==> src/rtl/fetch_mem_arbiter.sv <==
`default_nettype none
// ============================================================================
// Module   : fetch_mem_arbiter
// Purpose  : Shares one single-outstanding memory between fetch and data stages
//            with bounded-fairness arbitration and fetch flush handling.
// Revision : 1.0
// ============================================================================
module fetch_mem_arbiter #(
  parameter int ADDR_W     = 16,
  parameter int DATA_W     = 16,
  parameter int MAX_CONSEC = 2
) (
  input  logic              clk,
  input  logic              rst_n,
  input  logic              if_req,
  input  logic [ADDR_W-1:0] if_addr,
  input  logic              if_flush,
  output logic [DATA_W-1:0] if_rdata,
  output logic              if_ready,
  output logic              if_stall,
  input  logic              dm_req,
  input  logic              dm_wr,
  input  logic [ADDR_W-1:0] dm_addr,
  input  logic [DATA_W-1:0] dm_wdata,
  output logic [DATA_W-1:0] dm_rdata,
  output logic              dm_ready,
  output logic              dm_stall,
  output logic              m_en,
  output logic              m_wr,
  output logic [ADDR_W-1:0] m_addr,
  output logic [DATA_W-1:0] m_wdata,
  input  logic [DATA_W-1:0] m_rdata,
  input  logic              m_valid
);

  localparam int c_CNT_W = (MAX_CONSEC < 1) ? 1 : $clog2(MAX_CONSEC + 1);
  localparam logic [c_CNT_W-1:0] c_MAX = c_CNT_W'(MAX_CONSEC);

  typedef enum logic [2:0] {
    S_IDLE    = 3'd0,
    S_BUSY_IF = 3'd1,
    S_BUSY_DM = 3'd2,
    S_DONE_IF = 3'd3,
    S_DONE_DM = 3'd4
  } state_t;

  state_t             r_state;
  logic [c_CNT_W-1:0] r_consec;
  logic               r_cancel;
  logic               r_if_done;

  logic w_if_elig;
  logic w_grant_dm;
  logic w_grant_if;

  assign w_if_elig  = if_req && !if_flush;
  // Data stage wins contention until it has taken MAX_CONSEC grants in a row.
  assign w_grant_dm = dm_req && !(w_if_elig && (r_consec == c_MAX));
  assign w_grant_if = w_if_elig && !w_grant_dm;

  // A flush arriving in the completion cycle still withholds the pulse.
  assign if_ready = r_if_done && !if_flush;
  assign if_stall = if_req && !if_ready;
  assign dm_stall = dm_req && !dm_ready;

  always_ff @(posedge clk) begin
    if (!rst_n) begin
      r_state   <= S_IDLE;
      r_consec  <= '0;
      r_cancel  <= 1'b0;
      r_if_done <= 1'b0;
      dm_ready  <= 1'b0;
      m_en      <= 1'b0;
      m_wr      <= 1'b0;
      m_addr    <= '0;
      m_wdata   <= '0;
      if_rdata  <= '0;
      dm_rdata  <= '0;
    end else begin
      m_en      <= 1'b0;
      r_if_done <= 1'b0;
      dm_ready  <= 1'b0;
      case (r_state)
        S_IDLE: begin
          r_cancel <= 1'b0;
          if (w_grant_dm) begin
            r_state <= S_BUSY_DM;
            m_en    <= 1'b1;
            m_wr    <= dm_wr;
            m_addr  <= dm_addr;
            m_wdata <= dm_wdata;
            if (w_if_elig)
              r_consec <= (r_consec == c_MAX) ? r_consec : r_consec + c_CNT_W'(1);
            else
              r_consec <= '0;
          end else if (w_grant_if) begin
            r_state  <= S_BUSY_IF;
            m_en     <= 1'b1;
            m_wr     <= 1'b0;
            m_addr   <= if_addr;
            m_wdata  <= '0;
            r_consec <= '0;
          end
        end
        S_BUSY_IF: begin
          if (if_flush) r_cancel <= 1'b1;
          if (m_valid) begin
            if (r_cancel || if_flush) begin
              r_state <= S_IDLE;
            end else begin
              if_rdata  <= m_rdata;
              r_if_done <= 1'b1;
              r_state   <= S_DONE_IF;
            end
          end
        end
        S_BUSY_DM: begin
          if (m_valid) begin
            if (!m_wr) dm_rdata <= m_rdata;
            dm_ready <= 1'b1;
            r_state  <= S_DONE_DM;
          end
        end
        S_DONE_IF: r_state <= S_IDLE;
        S_DONE_DM: r_state <= S_IDLE;
        default:   r_state <= S_IDLE;
      endcase
    end
  end

endmodule
`default_nettype wire
==> config.mk <==
export PLATFORM = asap7
export DESIGN_NAME = fetch_mem_arbiter
export DESIGN_NICKNAME = d
export VERILOG_FILES = /design/src/rtl/fetch_mem_arbiter.sv
export SDC_FILE = /design/constraint.sdc
export NUM_CORES = 1
export LEC_CHECK = 0
export BUFFER_PORTS_ARGS = -buffer_cell BUFx2_ASAP7_75t_R
export CAP_MARGIN = 20
export CORE_MARGIN = 1.5
export CORE_UTILIZATION = 35
export CORNER = TC
export DETAILED_ROUTE_END_ITERATION = 8
export RECOVER_POWER = 100
export SLEW_MARGIN = 0
export SYNTH_ARGS = -nofsm -noshare
export SYNTH_HDL_FRONTEND = slang
export SYNTH_SLANG_ARGS = --single-unit
==> constraint.sdc <==
# times in ps, capacitances in fF
create_clock -name clk -period 240 [get_ports clk]
set_input_delay 60 -clock clk [delete_from_list [all_inputs] [get_ports clk]]
set_output_delay 60 -clock clk [all_outputs]
set_load 2 [all_outputs]
---- Word-level counts from Yosys, hierarchy flattened ----
Index checks and enable logic that the tools add are counted.
operators by class
  add/sub/neg operators ................... 1
  equality and inequality tests ........... 8
  mux-type cells .......................... 22
  bitwise gates (word level) .............. 2
  reductions and logical operators ........ 25
operators with widths
  cell                                                                   number
  16-bit 2-to-1 mux                                                      4
  3-bit AND reduction                                                    5
  3-bit 2-to-1 mux                                                       4
  2-bit 2-to-1 mux                                                       5
  3-bit case mux with 3 select lines                                     1
  2-bit AND reduction                                                    4
  1-bit logical AND                                                      7
  1-bit 2-to-1 mux                                                       7
  2-bit != test, second input constant                                   3
  3-bit != test, second input constant                                   2
  1-bit zero test                                                        5
  2-bit nonzero test                                                     2
  3-bit by 1-bit equality test with 1-bit output, second input constant  1
  3-bit by 2-bit equality test with 1-bit output, second input constant  1
  3-bit zero test                                                        1
  2-bit by 1-bit adder with 2-bit output, second input constant          1
  2-bit equality test, second input constant                             1
  1-bit NOT                                                              2
  1-bit case mux with 2 select lines                                     1
  1-bit logical OR                                                       1
word-level totals
  bits in registers ....................... 74
  output and inout bits ................... 70

---- Depth between registers and ports, before layout ----
Gate-level depths: netlist of run 1.
  word-level depth ........................ 10
  mapped depth ............................ 7

---- Least setup slack after synthesis of run 1 ----
No wires, ideal clock.
  path type ............................... register to register
  from .................................... reg r_state[1]
  to ...................................... reg m_addr[10]
  setup time .............................. 18.0 ps
  arrival ................................. 221.5 ps
  required time ........................... 222.0 ps
  path slack .............................. 0.5 ps
  cell stages (with the launch flop) ...... 6
  buffers on the path ..................... 1
  period minus slack after synthesis ...... 239.5 ps
  cells stage by stage .................... DFFHQNx1 AND3x1 AND2x2 BUFx2 OA21x2 OA21x2
between the ends
  cells in the longest elaborated chain, start to end .. 2
RTL lines
  element                        line  text
  from (decl)                    47    state_t r_state;
  from (signal assigned)         68    r_state <= S_IDLE;
  from (signal assigned)         87    r_state <= S_BUSY_DM;
  from (signal assigned)         97    r_state <= S_BUSY_IF;
  3-bit zero test                83    case (r_state)
  2-bit AND reduction (no line)  --
  to (signal assigned)           90    m_addr <= dm_addr;
  to (signal assigned)           100   m_addr <= if_addr;
  to (decl)                      30    output logic [ADDR_W-1:0] m_addr,
Every way passes these cells.
A chain may end at the register's enable or synchronous reset.

---- Worst setup path after layout of run 1 ----
  from .................................... reg r_consec[0]
  to ...................................... reg m_addr[11]
between the ends
  cells in the longest elaborated chain, start to end .. 8
  elaborated cells on any way between the ends .. 9
RTL lines
  element                        line  text
  from (decl)                    48    logic [c_CNT_W-1:0] r_consec;
  from (signal assigned)         93    r_consec <= (r_consec == c_MAX) ? r_consec : r_consec + c_CNT_W'(1);
  2-bit equality test (*)        58    assign w_grant_dm = dm_req && !(w_if_elig && (r_consec == c_MAX));
  1-bit logical AND (*)          58
  1-bit zero test (*)            58
  1-bit logical AND (*)          58
  1-bit zero test                59    assign w_grant_if = w_if_elig && !w_grant_dm;
  1-bit logical AND              59
  2-bit nonzero test (no line)   --
  2-bit AND reduction (no line)  --
Every way passes the cells marked *; elsewhere a longest branch is shown, timed or not.

==> summary.md, run 1 <==
| Metric | Value |
|---|---|
| Most used standard cell by instance count after synthesis | INVx1_ASAP7_75t_R |
| Ranking of synthesized cells by area | DFFHQNx1_ASAP7_75t_R (45%), AO21x1_ASAP7_75t_R (9.5%), OA211x2_ASAP7_75t_R (8.3%), OA21x2_ASAP7_75t_R (7.5%), INVx1_ASAP7_75t_R (7.0%) |
| PnR worst setup slack | roughly 6.4 ps |
| Top routing layer in use | M5 |
| # H-tree levels | 3 |
| Synthesis Warnings | 1 |
| Worst min path class | in2reg |
| Total Die Area | between 200 and 250 µm² |
| Leakage component of the power | 60.5 nW |
| Flop and latch count out of synthesis | 74 |
| Clock sink count | between 70 and 80 |
| Area share of the largest cell type after synthesis | around 45% |
| Final clock period utilization by the worst path | a little over nine tenths |
| Post-synthesis cell type with the largest combined area | DFFHQNx1_ASAP7_75t_R |
| CTS tree | built |
| Number of detailed-route iterations in the first pass | 4 |
| Logic depth of the worst register-to-register path | 6 |
| Count of endpoints failing hold in the final timing report | 0 |
| Area occupied by registers | 21.6 µm² |
| Number of global-route vias before repair | about 3900 |
| Avg Inst Size Synth | 0.126 µm² |
| Max-slew violations | 0 |
| Post-detailed-route count of antenna-violating nets | 0 |
| Most frequently used flop master after synthesis | DFFHQNx1_ASAP7_75t_R |
| Final weighted congestion in routability-driven placement | approximately 0.54 |
| Commonest cells post-synth | INVx1_ASAP7_75t_R (76), DFFHQNx1_ASAP7_75t_R (74), AO21x1_ASAP7_75t_R (52) |
| Num rows | 42 |
| Area of combinational cells with multiple inputs | around 20 µm² |
| Ratio of cells with drive above 1 in the final layout | between 50% and 60% |
| CTS root buffer | BUFx4_ASAP7_75t_R |
| Final WL | around 1200 µm |
| Clock insertion delay at the later pin of the skew report | approximately 63 ps |
| Clock Pin Slew Worst Setup and Hold Paths | 23 ps |
| Setup repair after global routing missed its margin | yes |
| Startpoint class of the critical path | flop |
| Average wire length per cell after detail routing | roughly 2.0 µm |
| Number of buffers between clock root and the deepest sink | 2 |
| Synth-to-Final Area Change | 30.9% |
| Area of the placeable core | around 130 µm² |
| Die X | 14.7 µm |
| Maxcap violations | 0 |
| Required time of the critical path | about 300 ps |
| Share of flip-flops with an asynchronous set or reset after synthesis | 0% |
| Util after Layout | roughly 47% |
| CP Data Arrival Time | 294 ps |
| Count of hold-fix buffers inserted at cts | 0 |
| Share of synthesized area occupied by flip-flops and latches | between 40 and 50% |
| Antenna diode instance count | 0 |
| Vias per std cell | ~6.4 |
| Post-detailed-route DRC marker count | 0 |
| Initial standard-cell utilization of the core | 36.1% |
| Worst VDD drop | about 4.6 mV |
| Synth Net Count | roughly 450 |
| Cell area after synthesis | 47.8 µm² |
| Filler cell count | 709 |
| Power Density | a little under 20000 mW/mm² |
| Max Clk Rate | about 4300 MHz |
| Hold depth | 2 |
| Die Y | 14.7 µm |
| Fin Clk Skew | between 3 and 4 ps |
| Layout net count | approximately 590 |
| M2 wire length | between 400 and 500 µm |
| CP Capture Type | flop |
| Post-synthesis cell type count | 20 |
| Largest net degree at the start of global routing | 42 |
| Critical path start-end classification | reg2reg |
| I/O pin count | between 100 and 150 |
| PortBufs | 140 |
| Post-DP Area | 60.2 µm² |
| Worst-margin pin slew | 117 ps |
| Post-place setup slack | -18.6 ps |
| Via Count | between 3000 and 4000 |
| Worst slew slack as a fraction of its limit | a little under two thirds |
| Number of design-rule violations left by the first detailed-router iteration | 57 |
| Inserted Clock Buffers | 9 |
| Synthesized instance count | between 300 and 400 |
| Status | complete, no violations |
| Global-route wire length before repair | between 1500 and 2000 µm |
| Critical path fanouts, max | 16 |
| Post-CTS Setup Repair Bufs | 0 |
| Fin area | 62.5 µm² |
| Detailed-routed wire length on M4 | roughly 150 µm |
| Setup violations, final | 0 |
| GRT overflow | 0 |
| Routed wire length on M3 | about 540 µm |
| DP Wirelength | around 940 µm |
| Shortest period the worst path allows | ~230 ps |
| Total Routing Usage GR | roughly 7.0% |
==> layout make-up <==
class | instances | share of cell area, %
clock inverters | 2 | 0.233
multi-input cells | 200 | 32.8
repair buffers | 161 | 19.8
flip-flops and latches | 74 | 34.5
inverters | 77 | 5.43
clock buffers | 14 | 3.29
well taps | 84 | 3.92
==> per-layer routing <==
metal  vias up  global-route usage (%)
M1        1567                       -
M2        2016                    14.0
M3         246                    12.3
M4          90                    4.52
M5           0                    3.73
M6           0                       0
M7           -                       0
==> cells in the final DEF, fill, tap and decap left out <==
| cell | instances |
|---|---|
| AND5x1_ASAP7_75t_R | 2 |
| AND2x4_ASAP7_75t_R | 11 |
| OA211x2_ASAP7_75t_R | 34 |
| OR4x2_ASAP7_75t_R | 1 |
| BUFx10_ASAP7_75t_R | 1 |
| INVx1_ASAP7_75t_R | 75 |
| INVx3_ASAP7_75t_R | 2 |
| NAND2x2_ASAP7_75t_R | 3 |
| NAND2x1_ASAP7_75t_R | 3 |
| BUFx2_ASAP7_75t_R | 145 |
| AND3x1_ASAP7_75t_R | 20 |
| AO21x1_ASAP7_75t_R | 52 |
| INVx2_ASAP7_75t_R | 2 |
| DFFHQNx1_ASAP7_75t_R | 74 |
| NOR2x1_ASAP7_75t_R | 3 |
| AND2x2_ASAP7_75t_R | 14 |
| BUFx4_ASAP7_75t_R | 9 |
| AO32x1_ASAP7_75t_R | 17 |
| BUFx6f_ASAP7_75t_R | 5 |
| BUFx3_ASAP7_75t_R | 12 |
| AO22x1_ASAP7_75t_R | 1 |
| BUFx24_ASAP7_75t_R | 2 |
| OR4x1_ASAP7_75t_R | 1 |
| OA21x2_ASAP7_75t_R | 35 |
| BUFx4f_ASAP7_75t_R | 1 |
| AND4x1_ASAP7_75t_R | 3 |
==> what timing repair did <==
item / in CTS / in global routing
hold endpoints to repair: 0 / 0
endpoints found under the setup margin: 0 / 11
gates resized for setup: 0 / 4
==> registers in the layout (all words and copies together), names as in the netlist <==
name and cells:
r_if_done 1, r_state 3, m_wdata 16, m_wr 1, r_consec 2, dm_ready 1
m_addr 16, if_rdata 16, m_en 1, dm_rdata 16, r_cancel 1
==> per-stage QoR <==
| step | cells | hold slack (ps) | setup TNS [ps] | power [mW] |
|---|---|---|---|---|
| after floorplan | 380 | 74.4 | 0 | 0.833 |
| after global placement | 595 | 75.6 | -622 | 0.958 |
| after detailed placement | 595 | 76.2 | -643 | 0.960 |
| after CTS | 611 | 17.8 | 0 | 1.25 |
| after global routing | 612 | 17.0 | -3.09 | 1.28 |
| final | 612 | 20.4 | 0 | 1.24 |
==> logic make-up (layout without fill, tap and decap cells) <==
| group | after synthesis | count (layout) | share of synthesized area, % |
|---|---|---|---|
| AO/OA/AOI/OAI | 139 | 139 | 29.7 |
| buffers and inverters | 107 | 254 | 12.2 |
| flip-flops | 74 | 74 | 45.2 |
| AND/OR/NAND/NOR | 60 | 61 | 12.9 |
==> where the power goes <==
part           internal (mW)  leakage, nW  switching, mW
clock                  0.169         2.93          0.130
combinational          0.230         41.1          0.219
sequential             0.472         16.5         0.0194
total                  0.871         60.5          0.368
==> final timing paths <==
check,start,end,slack (ps)
setup / recovery,r_consec[0],m_addr[11],6
hold / removal,m_valid,r_if_done,20
setup reg to reg,r_consec[0],m_addr[11],6
hold reg to reg,r_cancel,r_cancel,78
==> critical path, stage by stage (launching register included) <==
cell and delay, ps:
DFFHQNx1_ASAP7_75t_R 60, INVx2_ASAP7_75t_R 12, OR4x2_ASAP7_75t_R 58, BUFx6f_ASAP7_75t_R 30, AND3x1_ASAP7_75t_R 21, AO21x1_ASAP7_75t_R 22
OA21x2_ASAP7_75t_R 23
Power figures use the tool's default switching activity.
==> inputs of run 2 (changes only) <==
--- a/config.mk
+++ b/config.mk
@@ -12,6 +12,7 @@
 export CORNER = TC
 export DETAILED_ROUTE_END_ITERATION = 8
 export RECOVER_POWER = 100
+export SETUP_SLACK_MARGIN = 40.0
 export SLEW_MARGIN = 0
 export SYNTH_ARGS = -nofsm -noshare
 export SYNTH_HDL_FRONTEND = slang
==> summary.md, run 2 (same netlist as run 1, synthesis figures left out) <==
| Metric | Value |
|---|---|
| Max-slew violations | 0 (unchanged) |
| Startpoint class of the critical path | flop |
| Shortest period the worst path allows | 234 ps (+0.828 ps) |
| Leading cell type in the layout, fill and taps excluded | BUFx2_ASAP7_75t_R |
| Post-detailed-route count of antenna-violating nets | 0 (unchanged) |
| Leakage component of the power | 69.9 nW (+16%) |
| Final weighted congestion in routability-driven placement | 0.563 (+3.8%) |
| Final std cells w/o fill | 651 (+6.4%) |
| Total Die Area | 216 µm² (unchanged) |
| Clock Pin Slew Worst Setup and Hold Paths | 22 ps (about the same) |
| Total power | 1.28 mW (+3.5%) |
| PnR worst setup slack | 5.56 ps (-0.827 ps) |
| Number of detailed-route iterations in the first pass | 4 (unchanged) |
| Start of the worst register-to-register path | r_consec[0] |
| CTS tree | built |
| Commonest cells after routing, fill and taps aside | BUFx2_ASAP7_75t_R (138), INVx1_ASAP7_75t_R (75), DFFHQNx1_ASAP7_75t_R (72), AO21x1_ASAP7_75t_R (51), BUFx3_ASAP7_75t_R (47) |
| CP Data Arrival Time | 294 ps (about the same) |
| # H-tree levels | 3 (unchanged) |
| Worst VDD drop | 5.08 mV (+11%) |
| Number of design-rule violations left by the first detailed-router iteration | 55 (-3.5%) |
| Post-place setup slack | -14.1 ps (+4.46 ps) |
| Logic depth of the worst register-to-register path | 6 (unchanged) |
| Post-detailed-route DRC marker count | 0 (unchanged) |
| Critical path fanouts, max | 13 (-3) |
| Max Clk Rate | 4270 MHz (-0.35%) |
| Post-DP Area | 60.0 µm² (-0.31%) |
| Setup slack of the worst register-to-register path | 6 ps (about the same) |
| Number of buffers between clock root and the deepest sink | 2 (unchanged) |
| Number of global-route vias before repair | 4016 (+4.0%) |
| Global-route wire length before repair | 1940 µm (+3.1%) |
| Largest net degree at the start of global routing | 34 (-19%) |
| Vias per std cell | 6.39 (-0.23%) |
| Layout net count | 634 (+6.7%) |
| Initial standard-cell utilization of the core | 36.1% (unchanged) |
| Total Routing Usage GR | 7.14% (+0.17 points) |
| Area of the placeable core | 132 µm² (unchanged) |
| Maxcap violations | 0 (unchanged) |
| I/O pin count | 141 (unchanged) |
| PortBufs | 140 (unchanged) |
| Fin area | 67.2 µm² (+7.5%) |
| Via Count | 4159 (+6.1%) |
| CTS root buffer | BUFx4_ASAP7_75t_R |
| Status | complete, no violations |
| Num rows | 42 (unchanged) |
| Worst min path class | in2reg |
| Fin Clk Skew | 3.52 ps (+0.0633 ps) |
| Worst-margin pin slew | 71.5 ps (-45.7 ps) |
| GRT overflow | 0 (unchanged) |
| Die Y | 14.7 µm (unchanged) |
| Average wire length per cell after detail routing | 2.04 µm (+0.60%) |
| Hold Worst Slack | 20.3 ps (-0.108 ps) |
| Final WL | 1330 µm (+7.0%) |
| Worst setup path endpoint | m_addr[5] |
| Synth-to-Final Area Change | 40.7% |
| DP Wirelength | 929 µm (-0.75%) |
| CP Capture Type | flop |
| Final clock period utilization by the worst path | 97.7% (+0.34 points) |
| Required time of the critical path | 300 ps (about the same) |
| Clock sink count | 74 (unchanged) |
| Worst setup path start | r_consec[0] |
| Die X | 14.7 µm (unchanged) |
| Clock insertion delay at the later pin of the skew report | 63 ps (about the same) |
| Setup violations, final | 0 (unchanged) |
| Critical path start-end classification | reg2reg |
| Setup repair after global routing missed its margin | yes |
| Antenna diode instance count | 0 (unchanged) |
| Number of instances in the placed design | 591 (-0.67%) |
| Count of endpoints failing hold in the final timing report | 0 (unchanged) |
| End of the worst register-to-register path | m_addr[5] |
| Filler cell count | 734 (+3.5%) |
| Power Density | 19100 mW/mm² (-3.7%) |
| Ratio of cells with drive above 1 in the final layout | 57.1% (+4.7 points) |
| Worst slew slack as a fraction of its limit | 77.6% (+14 points) |
| Inserted Clock Buffers | 9 (unchanged) |
[run 2: cell types whose count changed in the layout (fill, tap and decap cells not counted), moves of 2 or more]
cell                  previous run  this run
DFFHQNx1_ASAP7_75t_R            74        72
AND2x6_ASAP7_75t_R               0         2
BUFx2_ASAP7_75t_R              145       138
NAND2x2_ASAP7_75t_R              3         7
AND2x2_ASAP7_75t_R              14        11
INVx3_ASAP7_75t_R                2         0
BUFx3_ASAP7_75t_R               12        47
BUFx6f_ASAP7_75t_R               5        14
DFFHQNx2_ASAP7_75t_R             0         2
[run 2: metrics by stage]
stage	setup TNS [ps]	utilization, %
2_1_floorplan	0	-
3_3_place_gp	-343	45.4
3_5_place_dp	-389	45.4
4_1_cts	0	49.5
5_1_grt	-0.474	50.8
6_report	0	50.8
[run 2: per-layer routing]
| layer | part of all wire, % | wire [µm] | GRT usage [%] |
|---|---|---|---|
| M3 | 45 | 593 | 13.0 |
| M4 | 13 | 170 | 4.30 |
| M5 | 6.7 | 89 | 3.88 |
| M2 | 36 | 473 | 14.2 |
| M6 | 0 | 0 | 0 |
| M7 | 0 | 0 | 0 |
[run 2: report_power, final]
part	switching (mW)	internal (mW)
clock network	0.123	0.149
logic	0.237	0.277
registers	0.0227	0.473
total	0.383	0.899
[run 2: cell type report]
class                           count  area, µm²  area share, %
Sequential cell                    74       21.6           32.2
Multi-Input combinational cell    204       21.7           32.3
Timing Repair Buffer              197       16.1           23.9
Inverter                           77       3.43           5.10
Clock buffer                       15       1.94           2.89
Tap cell                           84       2.45           3.65
[run 2: worst min-delay path by stage]
stage	startpoint	end	slack, ps	cells past startpoint
2_1_floorplan	r_consec[0]	r_consec[0]	74	2
3_3_place_gp	r_consec[0]	r_consec[0]	76	2
3_5_place_dp	r_consec[0]	r_consec[0]	77	2
4_1_cts	m_valid	r_if_done	19	2
5_1_grt	m_valid	r_if_done	18	2
6_report	m_valid	r_if_done	20	2
[run 2: repair_timing]
action | in CTS | in global routing
setup buffers | 22 | 15
hold buffers | 0 | 0
endpoints found under the hold margin | 0 | 0
gates resized for setup | 77 | 27
endpoints found under the setup margin | 139 | 139
pin swaps | 9 | 21
cloned | 3 | 5
[run 2: critical path, cell delays in order (launching register included)]
cell	delay (ps)
DFFHQNx1_ASAP7_75t_R	56
INVx1_ASAP7_75t_R	15
OR4x2_ASAP7_75t_R	60
BUFx6f_ASAP7_75t_R	30
AND3x1_ASAP7_75t_R	20
AO21x1_ASAP7_75t_R	22
OA21x2_ASAP7_75t_R	24
